File: config.mk
export PLATFORM = asap7
export DESIGN_NAME = layer7_weight_loader
export DESIGN_NICKNAME = d
export VERILOG_FILES = /design/src/rtl/layer7_pkg.sv /design/src/rtl/counter_cnn.sv /design/src/rtl/layer7_weight_loader.sv
export SDC_FILE = /design/constraint.sdc
export NUM_CORES = 1
export LEC_CHECK = 0
export BUFFER_PORTS_ARGS = -buffer_cell BUFx2_ASAP7_75t_R
export CAP_MARGIN = 40
export CORE_UTILIZATION = 59
export CORNER = TC
export CTS_CLUSTER_DIAMETER = 50
export DETAILED_ROUTE_END_ITERATION = 8
export PLACE_DENSITY = 0.83
export SKIP_LAST_GASP = 1
export SYNTH_ARGS = -nofsm -noshare
export SYNTH_HDL_FRONTEND = slang
export SYNTH_HIERARCHICAL = 1
export SYNTH_MINIMUM_KEEP_SIZE = 0
export SYNTH_SLANG_ARGS = --single-unit
export TNS_END_PERCENT = 10
File: constraint.sdc
# times in ps, capacitances in fF
create_clock -name clk -period 500 [get_ports clk]
set_clock_uncertainty 10 [all_clocks]
set_input_delay 25 -clock clk [delete_from_list [all_inputs] [get_ports clk]]
set_output_delay 25 -clock clk [all_outputs]
set_load 2 [all_outputs]
File: src/rtl/layer7_pkg.sv
// Shared types and constants for the layer-7 weight path: loader FSM states,
// weight memory geometry, and the beat lane selector.
package layer7_pkg;

  typedef enum logic [1:0] {
    IDLE = 2'd0,
    RECV = 2'd1,
    EMIT = 2'd2,
    DONE = 2'd3
  } wload_state_e;

  localparam int L7_WEIGHT_W  = 16;
  localparam int L7_ROW_LANES = 8;
  localparam int L7_ROWS      = 50;
  localparam int L7_WEIGHT_NUM = L7_ROW_LANES * L7_ROWS;
  localparam int L7_BUS_W     = 32;

  // Lane 0 is the low half of the beat, lane 1 the high half.
  function automatic logic [L7_WEIGHT_W-1:0] lane_select(input logic [L7_BUS_W-1:0] beat,
                                                         input logic               lane);
    logic [L7_WEIGHT_W-1:0] w_sel;
    if (lane) begin
      w_sel = beat[31:16];
    end else begin
      w_sel = beat[15:0];
    end
    return w_sel;
  endfunction

endpackage

File: src/rtl/counter_cnn.sv
// Clearable up-counter with enable; holds its value when neither clear nor enable is set.
module counter_cnn #(
  parameter int W = 16
) (
  input  logic         clk,
  input  logic         rst,
  input  logic         i_clear,
  input  logic         i_en,
  output logic [W-1:0] o_count
);

  logic [W-1:0] r_count;

  // Clear has priority over increment.
  always_ff @(posedge clk or posedge rst) begin
    if (rst) begin
      r_count <= '0;
    end else if (i_clear) begin
      r_count <= '0;
    end else if (i_en) begin
      r_count <= r_count + W'(1);
    end else begin
      r_count <= r_count;
    end
  end

  assign o_count = r_count;

endmodule

File: src/rtl/layer7_weight_loader.sv
// Unpacks 32-bit beats into one 16-bit weight write per cycle for the layer-7 weight memory.
// Optional running checksum output enabled by LAYER7_WLOAD_CKSUM_EN.
module layer7_weight_loader
  import layer7_pkg::*;
#(
  parameter int WEIGHT_NUM = L7_WEIGHT_NUM,
  parameter int BUS_W      = L7_BUS_W
) (
  input  logic                   clk,
  input  logic                   rst,
  input  logic                   i_start,
  input  logic                   i_in_valid,
  input  logic [BUS_W-1:0]       i_in_data,
  output logic                   o_in_ready,
  output logic                   o_write_weight_signal,
  output logic [L7_WEIGHT_W-1:0] o_write_weight_data,
  output logic [15:0]            o_write_weight_addr,
  output logic                   o_busy,
  output logic                   o_done,
  output logic                   o_weights_loaded
`ifdef LAYER7_WLOAD_CKSUM_EN
  ,
  output logic [15:0]            o_cksum
`endif
);

  localparam int LANES = BUS_W / 16;

  wload_state_e r_state;
  wload_state_e w_state_nxt;

  logic [BUS_W-1:0]       r_buf;
  logic                   r_lane;
  logic                   r_busy;
  logic                   r_loaded;
  logic [15:0]            w_count;
  logic                   w_ready;
  logic                   w_start_acc;
  logic                   w_hs;
  logic                   w_emit;
  logic                   w_final_weight;
  logic                   w_last_lane;
  logic [L7_WEIGHT_W-1:0] w_lane_data;

  assign w_emit         = (r_state == EMIT);
  assign w_final_weight = (w_count == 16'(WEIGHT_NUM - 1));
  assign w_last_lane    = (r_lane == 1'(LANES - 1)) || w_final_weight;
  assign w_hs           = w_ready & i_in_valid;
  assign w_lane_data    = lane_select(r_buf, r_lane);

  // Next-state and handshake decode.
  always_comb begin
    w_state_nxt = r_state;
    w_ready     = 1'b0;
    w_start_acc = 1'b0;
    case (r_state)
      IDLE: begin
        if (i_start) begin
          w_start_acc = 1'b1;
          w_state_nxt = RECV;
        end else begin
          w_state_nxt = IDLE;
        end
      end
      RECV: begin
        w_ready = 1'b1;
        if (i_in_valid) begin
          w_state_nxt = EMIT;
        end else begin
          w_state_nxt = RECV;
        end
      end
      EMIT: begin
        if (w_last_lane) begin
          // Overlap the next beat with the final lane, except after the very last weight.
          if (w_final_weight) begin
            w_ready     = 1'b0;
            w_state_nxt = DONE;
          end else begin
            w_ready = 1'b1;
            if (i_in_valid) begin
              w_state_nxt = EMIT;
            end else begin
              w_state_nxt = RECV;
            end
          end
        end else begin
          w_state_nxt = EMIT;
        end
      end
      DONE: begin
        w_state_nxt = IDLE;
      end
      default: begin
        w_state_nxt = IDLE;
      end
    endcase
  end

  // State register.
  always_ff @(posedge clk or posedge rst) begin
    if (rst) begin
      r_state <= IDLE;
    end else begin
      r_state <= w_state_nxt;
    end
  end

  // Beat buffer and lane pointer.
  always_ff @(posedge clk or posedge rst) begin
    if (rst) begin
      r_buf  <= '0;
      r_lane <= 1'b0;
    end else if (w_hs) begin
      r_buf  <= i_in_data;
      r_lane <= 1'b0;
    end else if (w_emit) begin
      r_lane <= r_lane + 1'b1;
    end else begin
      r_lane <= r_lane;
    end
  end

  // Load status flags.
  always_ff @(posedge clk or posedge rst) begin
    if (rst) begin
      r_busy   <= 1'b0;
      r_loaded <= 1'b0;
    end else if (w_start_acc) begin
      r_busy   <= 1'b1;
      r_loaded <= 1'b0;
    end else if (r_state == DONE) begin
      r_busy   <= 1'b0;
      r_loaded <= 1'b1;
    end else begin
      r_busy   <= r_busy;
      r_loaded <= r_loaded;
    end
  end

  counter_cnn #(
    .W(16)
  ) u_index_cnt (
    .clk     (clk),
    .rst     (rst),
    .i_clear (w_start_acc),
    .i_en    (w_emit),
    .o_count (w_count)
  );

`ifdef LAYER7_WLOAD_CKSUM_EN
  logic [15:0] r_cksum;

  // Running modulo-2^16 sum of written weights; frozen between done and the next start.
  always_ff @(posedge clk or posedge rst) begin
    if (rst) begin
      r_cksum <= 16'd0;
    end else if (w_start_acc) begin
      r_cksum <= 16'd0;
    end else if (w_emit) begin
      r_cksum <= r_cksum + w_lane_data;
    end else begin
      r_cksum <= r_cksum;
    end
  end

  assign o_cksum = r_cksum;
`endif

  assign o_in_ready            = w_ready;
  assign o_write_weight_signal = w_emit;
  assign o_write_weight_data   = w_emit ? w_lane_data : 16'd0;
  assign o_write_weight_addr   = w_emit ? w_count : 16'd0;
  assign o_busy                = r_busy;
  assign o_done                = (r_state == DONE);
  assign o_weights_loaded      = r_loaded;

endmodule

* Word-level counts from Yosys, hierarchy flattened *
Cells that the tools add are included.

storage, ports and cells
  flip-flop bits (word level) = 53
  logic and storage cells = 39

operators by class
  add/sub/neg operators = 2
  eq/ne operators = 4
  mux-type cells = 21
  bitwise logic cells = 1
  reduce and logical (&&, ||, !) cells = 5

operator list
  cell                     number
  $mux W16                 5
  $add A16 B1 Y16 const B  1
  $eq A16 B9 Y1 const B    1
  $mux W1                  11
  $pmux W2 S4              1
  $mux W2                  3
  $reduce_bool A2 Y1       3
  $eq A2 B2 Y1 const B     2
  $eq A2 B1 Y1 const B     1
  $logic_not A2 Y1         1
  $pmux W1 S2              1
  $add A1 B1 Y1 const B    1
  $and A1 B1 Y1            1
  $logic_or A1 B1 Y1       1

* Longest topological paths before layout *
Gate-level depths: netlist of the first run.

  depth in word-level cells = 6
  depth in mapped cells = 10
  mapped depth without buffers = 6

* Cells and area by module *
Netlist of the first run, hierarchy kept.

by module, submodules not included
  module                times used  cells each  area each (um^2)  seq. area each (um^2)
  layer7_weight_loader  1           458         54.792            14.026
  counter_cnn           1           89          12.903            6.065

* Least setup slack after synthesis of the first run *
OpenSTA, ideal clock, no wires.

  kind = register to register
  start = register r_state[1]
  end = register u_index_cnt.r_count[14] (netlist: u_index_cnt/o_count[14])
  data arrival time = 332.3 ps
  required time = 463.6 ps
  setup slack = 131.3 ps
  cell stages (with the launch flop) = 11
  buffers on the path = 5
  period minus slack after synthesis = 368.7 ps
  cell sequence = DFFASRHQNx1 BUFx3 BUFx2 AND3x1 BUFx2 BUFx4f NOR2x1 OR5x1 BUFx6f OR5x1 OAI21x1

between the ends
  word-level cells in the longest chain between the ends = 3

RTL lines
  what                                            line                         RTL
  start, declared                                 layer7_weight_loader.sv:29   wload_state_e r_state;
  start signal, assigned                          layer7_weight_loader.sv:105  r_state <= w_state_nxt;
  $logic_not A2 Y1 *                              layer7_weight_loader.sv:56   case (r_state)
  $mux W1 *                                       layer7_weight_loader.sv:56
  net w_start_acc                                 layer7_weight_loader.sv:38   logic w_start_acc;
  $mux W16 or $reduce_bool A2 Y1 (tied branches)  -
  end signal, assigned                            counter_cnn.sv:21            r_count <= r_count + W'(1);
  end signal, assigned                            counter_cnn.sv:23            r_count <= r_count;
  end, declared                                   counter_cnn.sv:12            logic [W-1:0] r_count;

Mark *: on every way through the listed nets, which the timed path passes. The rest lies on a longest branch.
A chain may end at the register's enable or synchronous reset.

* Final worst setup path of the first run *
  start = register u_index_cnt.r_count[4] (netlist: u_index_cnt/o_count[4])
  end = output port o_in_ready

between the ends
  word-level cells in the longest chain between the ends = 4

RTL lines
  what                                           line                                                    RTL
  $eq A16 B9 Y1 *                                layer7_weight_loader.sv:46                              assign w_final_weight = (w_count == 16'(WEIGHT_NUM - 1));
  $mux W1 or $logic_or A1 B1 Y1 (tied branches)  layer7_weight_loader.sv:76, layer7_weight_loader.sv:47
  $mux W1 *                                      layer7_weight_loader.sv:74                              if (w_last_lane) begin
  $pmux W1 S2 *                                  layer7_weight_loader.sv:56
  end, declared                                  layer7_weight_loader.sv:14                              output logic o_in_ready,

Mark *: on every way between the ends. The rest lies on a longest branch, timed or not.

==> results of run 1 <==
## repair_timing
action | CTS | global route
hold buffers | 1 | 0
setup endpoints to repair | 0 | 0
hold endpoints to repair | 53 | 0
setup buffers | 0 | 0
## layer usage
| layer | up-vias | track usage | wire [um] |
|---|---|---|---|
| M4 | 59 | 0.0273 | 240 |
| M3 | 627 | 0.254 | 861 |
| M2 | 3231 | 0.288 | 538 |
| M1 | 2126 | - | - |
| M5 | 0 | 0.0207 | 35 |
| M6 | 0 | 0 | 0 |
| M7 | - | 0 | 0 |
## worst max-delay path, stage by stage (launching register included)
cell	delay (ps)
DFFASRHQNx1	75
INVx1	23
OR4x1	46
NOR3x1	60
BUFx3	58
AOI21x1	18
OR2x2	26
BUFx2	22
## worst max path at each step
stage	start	end	slack (ps)
after floorplan	r_state[1]$_DFF_PP0_	u_index_cnt/o_count[14]$_DFFE_PP0P_	131
after global placement	r_state[1]$_DFF_PP0_	u_index_cnt/o_count[14]$_DFFE_PP0P_	146
after detailed placement	r_state[1]$_DFF_PP0_	u_index_cnt/o_count[14]$_DFFE_PP0P_	141
after CTS	u_index_cnt/o_count[4]$_DFFE_PP0P_	o_in_ready	78
after global routing	u_index_cnt/o_count[13]$_DFFE_PP0P_	o_in_ready	63
final	u_index_cnt/o_count[4]$_DFFE_PP0P_	o_in_ready	72
## layout make-up
class	count	area (um^2)	share of cell area
Clock buffer	6	0.583	0.00780
Tap cell	78	2.27	0.0304
Tie cell	53	2.32	0.0310
Multi-Input combinational cell	382	40.4	0.541
Inverter	42	1.87	0.0250
Timing Repair Buffer	87	7.01	0.0938
Sequential cell	53	20.1	0.269
Clock inverter	2	0.175	0.00234
## kinds of logic (layout without fill, tap and decap cells)
kind of cell,after synthesis,after routing,synth area share
other cells,2,53,0.00129
buf+inv,110,137,0.105
compound gates,145,145,0.213
simple gates,231,231,0.370
xor+xnor,6,6,0.0142
flops,53,53,0.297
## power breakdown
group / total [uW] / switching (uW) / internal (uW)
clock: 66.5 / 44.0 / 22.4
combinational: 492 / 272 / 220
sequential: 204 / 38.0 / 166
## sequential cells by signal (all words and copies together) (netlist names)
signal and flops:
o_busy 1, o_weights_loaded 1, r_buf 32, r_lane 1, r_state 2, u_index_cnt/o_count 16
## through the flow
stage               setup slack [ps]  power [uW]  instances
floorplan                        131         635        598
finish                          72.0         763        703
global route                    63.4         787        703
CTS                             77.9         747        702
global placement                 146         673        693
detailed placement               141         684        693
## layout by cell type (no fill, tap or decap), types with 6 or more instances in the layout
cell type,Yosys,final
TIEHIx1,2,53
OR3x1,40,40
OA211x2,17,17
OR4x1,35,35
OA21x2,17,17
BUFx3,10,11
DFFASRHQNx1,53,53
AND5x2,12,12
XNOR2x2,6,6
AND3x1,24,24
AND4x1,16,16
INVx1,40,40
AO21x1,82,82
AND2x2,9,9
NAND2x1,37,37
OR5x1,36,36
OAI21x1,24,24
NOR3x1,6,6
BUFx2,56,74
OR2x2,8,8
==> results.py, run 1 <==
metrics = {
    "clock_network": {
        "cts_root_buf": "BUFx4",
        "clock_tree.htree_level_count": 2,
        "clk_latency_ps": 61,
        "cts_resized": 0,
        "cts_tree": "built",
        "clock_sinks": 53,
        "path_clk_slew_ps": 32,
        "cts_max_path_buffers": 2,
        "cts_buffers": 5,
    },
    "placement": {
        "dpl.hpwl_um": 1060,
        "portBuffers": 72,
        "placed_cell_area_um2": 73.5,
        "gp_congestion": 0.544,
    },
    "detailed_routing": {
        "drc": 0,
        "num_vias": 6043,
        "firstDrtPassIters": 4,
        "drt-total-wl_um": 1680,
        "ant_nets": 0,
        "drt-initial-drc-count": 245,
        "wl_per_cell_um": 2.38,
        "viasPerCell": 8.60,
    },
    "yosys": {
        "syn_avg_cell_area_um2": 0.124,
        "yosys.cell_count.top_type": "AO21x1",
        "ys.warnings.count": 33,
        "synth_top_area_share": 0.297,
        "synth.area.top_cells": "DFFASRHQNx1 (30%), AO21x1 (11%), OR5x1 (6.2%)",
        "synth-async-reset-ratio": 1.00,
        "ys.flop_type": "DFFASRHQNx1",
        "synth_top_area_cell": "DFFASRHQNx1",
        "ys_seq_area_frac": 0.297,
        "ys_ff_latch": 53,
        "post_synth_num_cell_types": 31,
        "syn_inst": 547,
        "synth_area_um2": 67.7,
        "yosys-top-cells-count": "AO21x1 (82), BUFx2 (56), DFFASRHQNx1 (53)",
    },
    "worst_setup_path": {
        "crit_type": "register to primary output",
        "crit_path_start_kind": "register",
        "arrival_ps": 393,
        "cp.required_ps": 465,
        "r2r-start": "u_index_cnt/o_count[6]$_DFFE_PP0P_",
        "end_kind": "primary output",
        "r2r_end": "r_buf[14]$_DFFE_PP0P_",
        "r2r_slack_ps": 134,
        "reg2regPathDepth": 5,
        "cp_max_fo": 20,
    },
    "outcome": {
        "status": "finished, violations left",
        "violations": "hold timing",
    },
    "timing": {
        "setup_viol": 0,
        "drv_slew": 0,
        "period_minus_slack_ps": 428,
        "hold_viol": 3,
        "finalCritPeriodShare": 0.856,
        "fin_tns_setup_ps": 0,
        "max_slew.worst_pin.slew_ps": 261,
        "slew_headroom": 0.184,
        "timing.hold.ws_ps": -0.831,
        "max_freq_mhz": 2340,
        "rsz0062_at_grt": "no",
    },
    "grt": {
        "grt_usage": 0.121,
        "grt_pass1_wl_um": 2640,
        "grt_pass1_vias": 5336,
        "overflow": 0,
        "grt_max_degree": 65,
    },
    "power": {
        "ir_drop_uv": 4370,
        "power.density_mw_per_mm2": 10200,
        "leakagePower_uw": 0.0529,
    },
    "floorplanning": {
        "start_util": 0.604,
        "io_pins": 73,
        "die_w_um": 12.7,
        "die_y_um": 12.7,
        "core-area_um2": 112,
        "fp.dieArea_um2": 162,
        "rows": 39,
    },
    "run": {
        "maxCapViolCount": 0,
    },
    "final_layout": {
        "fin_area_um2": 74.8,
        "fin_util": 0.667,
        "diodes": 0,
        "area_delta_synth_final_pct": 10.4,
        "fillerInstances": 608,
        "nNetsFinal": 660,
        "drive_gt1_frac": 0.270,
    },
    "hold_path": {
        "hp-class": "primary input to async pin",
    },
}
No activity file was read; power rests on OpenSTA's default activity.
==> inputs of run 2 (changes only) <==
--- a/constraint.sdc
+++ b/constraint.sdc
@@ -4,3 +4,3 @@
 set_input_delay 25 -clock clk [delete_from_list [all_inputs] [get_ports clk]]
 set_output_delay 25 -clock clk [all_outputs]
-set_load 2 [all_outputs]
+set_load 0.5 [all_outputs]
==> run 2 against run 1 <==
  * Critical path depth down 1
  * Non-clock buffer count rose by 2
  * Flip-flop and latch count did not move
  * Largest power group unchanged
  * Via count increased by 0.38%
  * The flow now finishes without violations
  * Core utilization increased by 0.34 points
  * Die area unchanged
  * Sequential power barely moved
  * Global-route usage up 0.13 points
  * Clock power rose by 8.3%
  * Critical endpoint is now o_write_weight_data[15]
  * Routed wire length grew 0.54%
==> results.py, run 2 (same netlist as run 1, synthesis figures left out) <==
metrics = {
    "outcome": {
        "status": "finished, final reports clean",
    },
    "final_layout": {
        "diodes": 0,
        "top_register": "r_buf",
        "fin_area_um2": 75.1,
        "nNetsFinal": 662,
        "final_cell_mix": "AO21x1 (82), BUFx2 (74), DFFASRHQNx1 (53), TIEHIx1 (53)",
        "largest_reg_flops": 32,
        "final_common_cell": "AO21x1",
        "drive_gt1_frac": 0.273,
        "area_delta_synth_final_pct": 11.0,
    },
    "hold_path": {
        "whs_endpoint": "r_buf[17]$_DFFE_PP0P_",
        "hp-class": "primary input to register",
        "min_from": "i_in_data[17]",
        "hold_depth": 3,
    },
    "clock_network": {
        "cts_tree": "built",
        "clock_sinks": 53,
        "clock_tree.htree_level_count": 2,
        "cts_root_buf": "BUFx4",
        "clk_latency_ps": 61,
        "cts_max_path_buffers": 2,
        "path_clk_slew_ps": 31,
        "cts_buffers": 5,
    },
    "worst_setup_path": {
        "crit_path_start_kind": "register",
        "cp_slowest_stage_delay_ps": 71,
        "r2r_slack_ps": 123,
        "timing.critical_path.mode_cell": "BUFx3",
        "arrival_ps": 406,
        "crit_slowest_cell": "OA211x2",
        "cp_max_fo": 54,
        "crit_type": "register to primary output",
        "r2r_end": "r_buf[9]$_DFFE_PP0P_",
        "worstPathCellList": "BUFx3, INVx2, AND2x2, BUFx3, OA211x2, BUFx2",
        "r2r-start": "r_state[1]$_DFF_PP0_",
        "crit_path_start": "r_state[1]$_DFF_PP0_",
        "cp.required_ps": 465,
        "end_kind": "primary output",
        "reg2regPathDepth": 7,
    },
    "floorplanning": {
        "die_y_um": 12.7,
        "io_pins": 73,
        "die_w_um": 12.7,
        "rows": 39,
        "fp.dieArea_um2": 162,
        "core-area_um2": 112,
        "start_util": 0.604,
    },
    "timing": {
        "max_slew.worst_pin.slew_ps": 162,
        "fin_tns_setup_ps": 0,
        "max_freq_mhz": 2270,
        "finalCritPeriodShare": 0.882,
        "setup_viol": 0,
        "drv_slew": 0,
        "period_minus_slack_ps": 441,
        "rsz0062_at_grt": "no",
        "hold_viol": 0,
        "slew_headroom": 0.495,
    },
    "grt": {
        "grt_pass1_wl_um": 2640,
        "grtUsagem2": 0.284,
        "grt_max_degree": 69,
        "grt_usage": 0.123,
        "grt_pass1_vias": 5343,
        "grt_use_m3": 0.250,
        "overflow": 0,
        "use_m4": 0.0332,
        "grt.busiest_layer": "M2",
    },
    "power": {
        "total_power_uw": 756,
        "leakagePower_uw": 0.0539,
        "power.density_mw_per_mm2": 10100,
        "ir_drop_uv": 4920,
    },
    "detailed_routing": {
        "num_vias": 6066,
        "wl_per_cell_um": 2.39,
        "firstDrtPassIters": 4,
        "drt-initial-drc-count": 222,
        "viasPerCell": 8.60,
        "drt-total-wl_um": 1680,
        "drc": 0,
        "ant_nets": 0,
    },
    "placement": {
        "dpl.hpwl_um": 1040,
        "gp_congestion": 0.539,
        "portBuffers": 72,
        "placed_cell_area_um2": 73.8,
    },
    "run": {
        "maxCapViolCount": 0,
    },
}
run 2: cell types whose count changed in the layout (fill, tap and decap cells not counted):
cell / previous run / this run
BUFx3: 11 / 10
BUFx6f: 2 / 4
BUFx10: 0 / 1
INVx5: 1 / 0
INVx3: 1 / 2
run 2: final cells by class:
| class | count | area (um^2) |
|---|---|---|
| Clock buffer | 6 | 0.714 |
| Clock inverter | 2 | 0.146 |
| Fill cell | 577 | 36.9 |
| Sequential cell | 53 | 20.1 |
| Timing Repair Buffer | 89 | 7.29 |
| Tap cell | 78 | 2.27 |
| Tie cell | 53 | 2.32 |
| Inverter | 42 | 1.87 |
| Multi-Input combinational cell | 382 | 40.4 |
run 2: metal layers:
metal | wire length [um] | part of all wire
M3 | 845 | 0.50
M5 | 56 | 0.033
M7 | 0 | 0
M4 | 269 | 0.16
M6 | 0 | 0
M2 | 513 | 0.30
run 2: repair_timing:
item / CTS / global route
hold buffers: 2 / 0
hold endpoints to repair: 53 / 0
resized for setup: 0 / 0
setup buffers: 0 / 0
run 2: where the power goes:
| group | internal [uW] | switching [uW] | total (uW) |
|---|---|---|---|
| clock | 28.4 | 43.6 | 72.0 |
| combinational | 219 | 263 | 482 |
| sequential | 166 | 36.8 | 203 |
run 2: worst max path at each step:
stage	end	slack [ps]	cells after the start
global placement	u_index_cnt/o_count[14]$_DFFE_PP0P_	136	7
global route	o_write_weight_data[1]	48	6
finish	o_write_weight_data[15]	59	6
CTS	o_write_weight_data[2]	76	6
floorplan	u_index_cnt/o_count[14]$_DFFE_PP0P_	132	10
detailed placement	u_index_cnt/o_count[14]$_DFFE_PP0P_	132	7
run 2: critical path, delay by kind of cell (launching register included):
family	cells	cell delay [ps]
buffers and inverters	4	156
AO/OA/AOI/OAI	1	71
flip-flops	1	64
AND/OR/NAND/NOR	1	28
run 2: metrics by stage:
| stage | worst slack (ps) | hold WS (ps) | utilization | cells |
|---|---|---|---|---|
| 6_report | 58.8 | 7.31 | 0.671 | 705 |
| 4_1_cts | 75.6 | 6.58 | 0.668 | 703 |
| 3_3_place_gp | 136 | 46.8 | 0.655 | 692 |
| 5_1_grt | 47.9 | 4.81 | 0.671 | 705 |
| 2_1_floorplan | 132 | 26.3 | - | 598 |
| 3_5_place_dp | 132 | 48.1 | 0.659 | 693 |
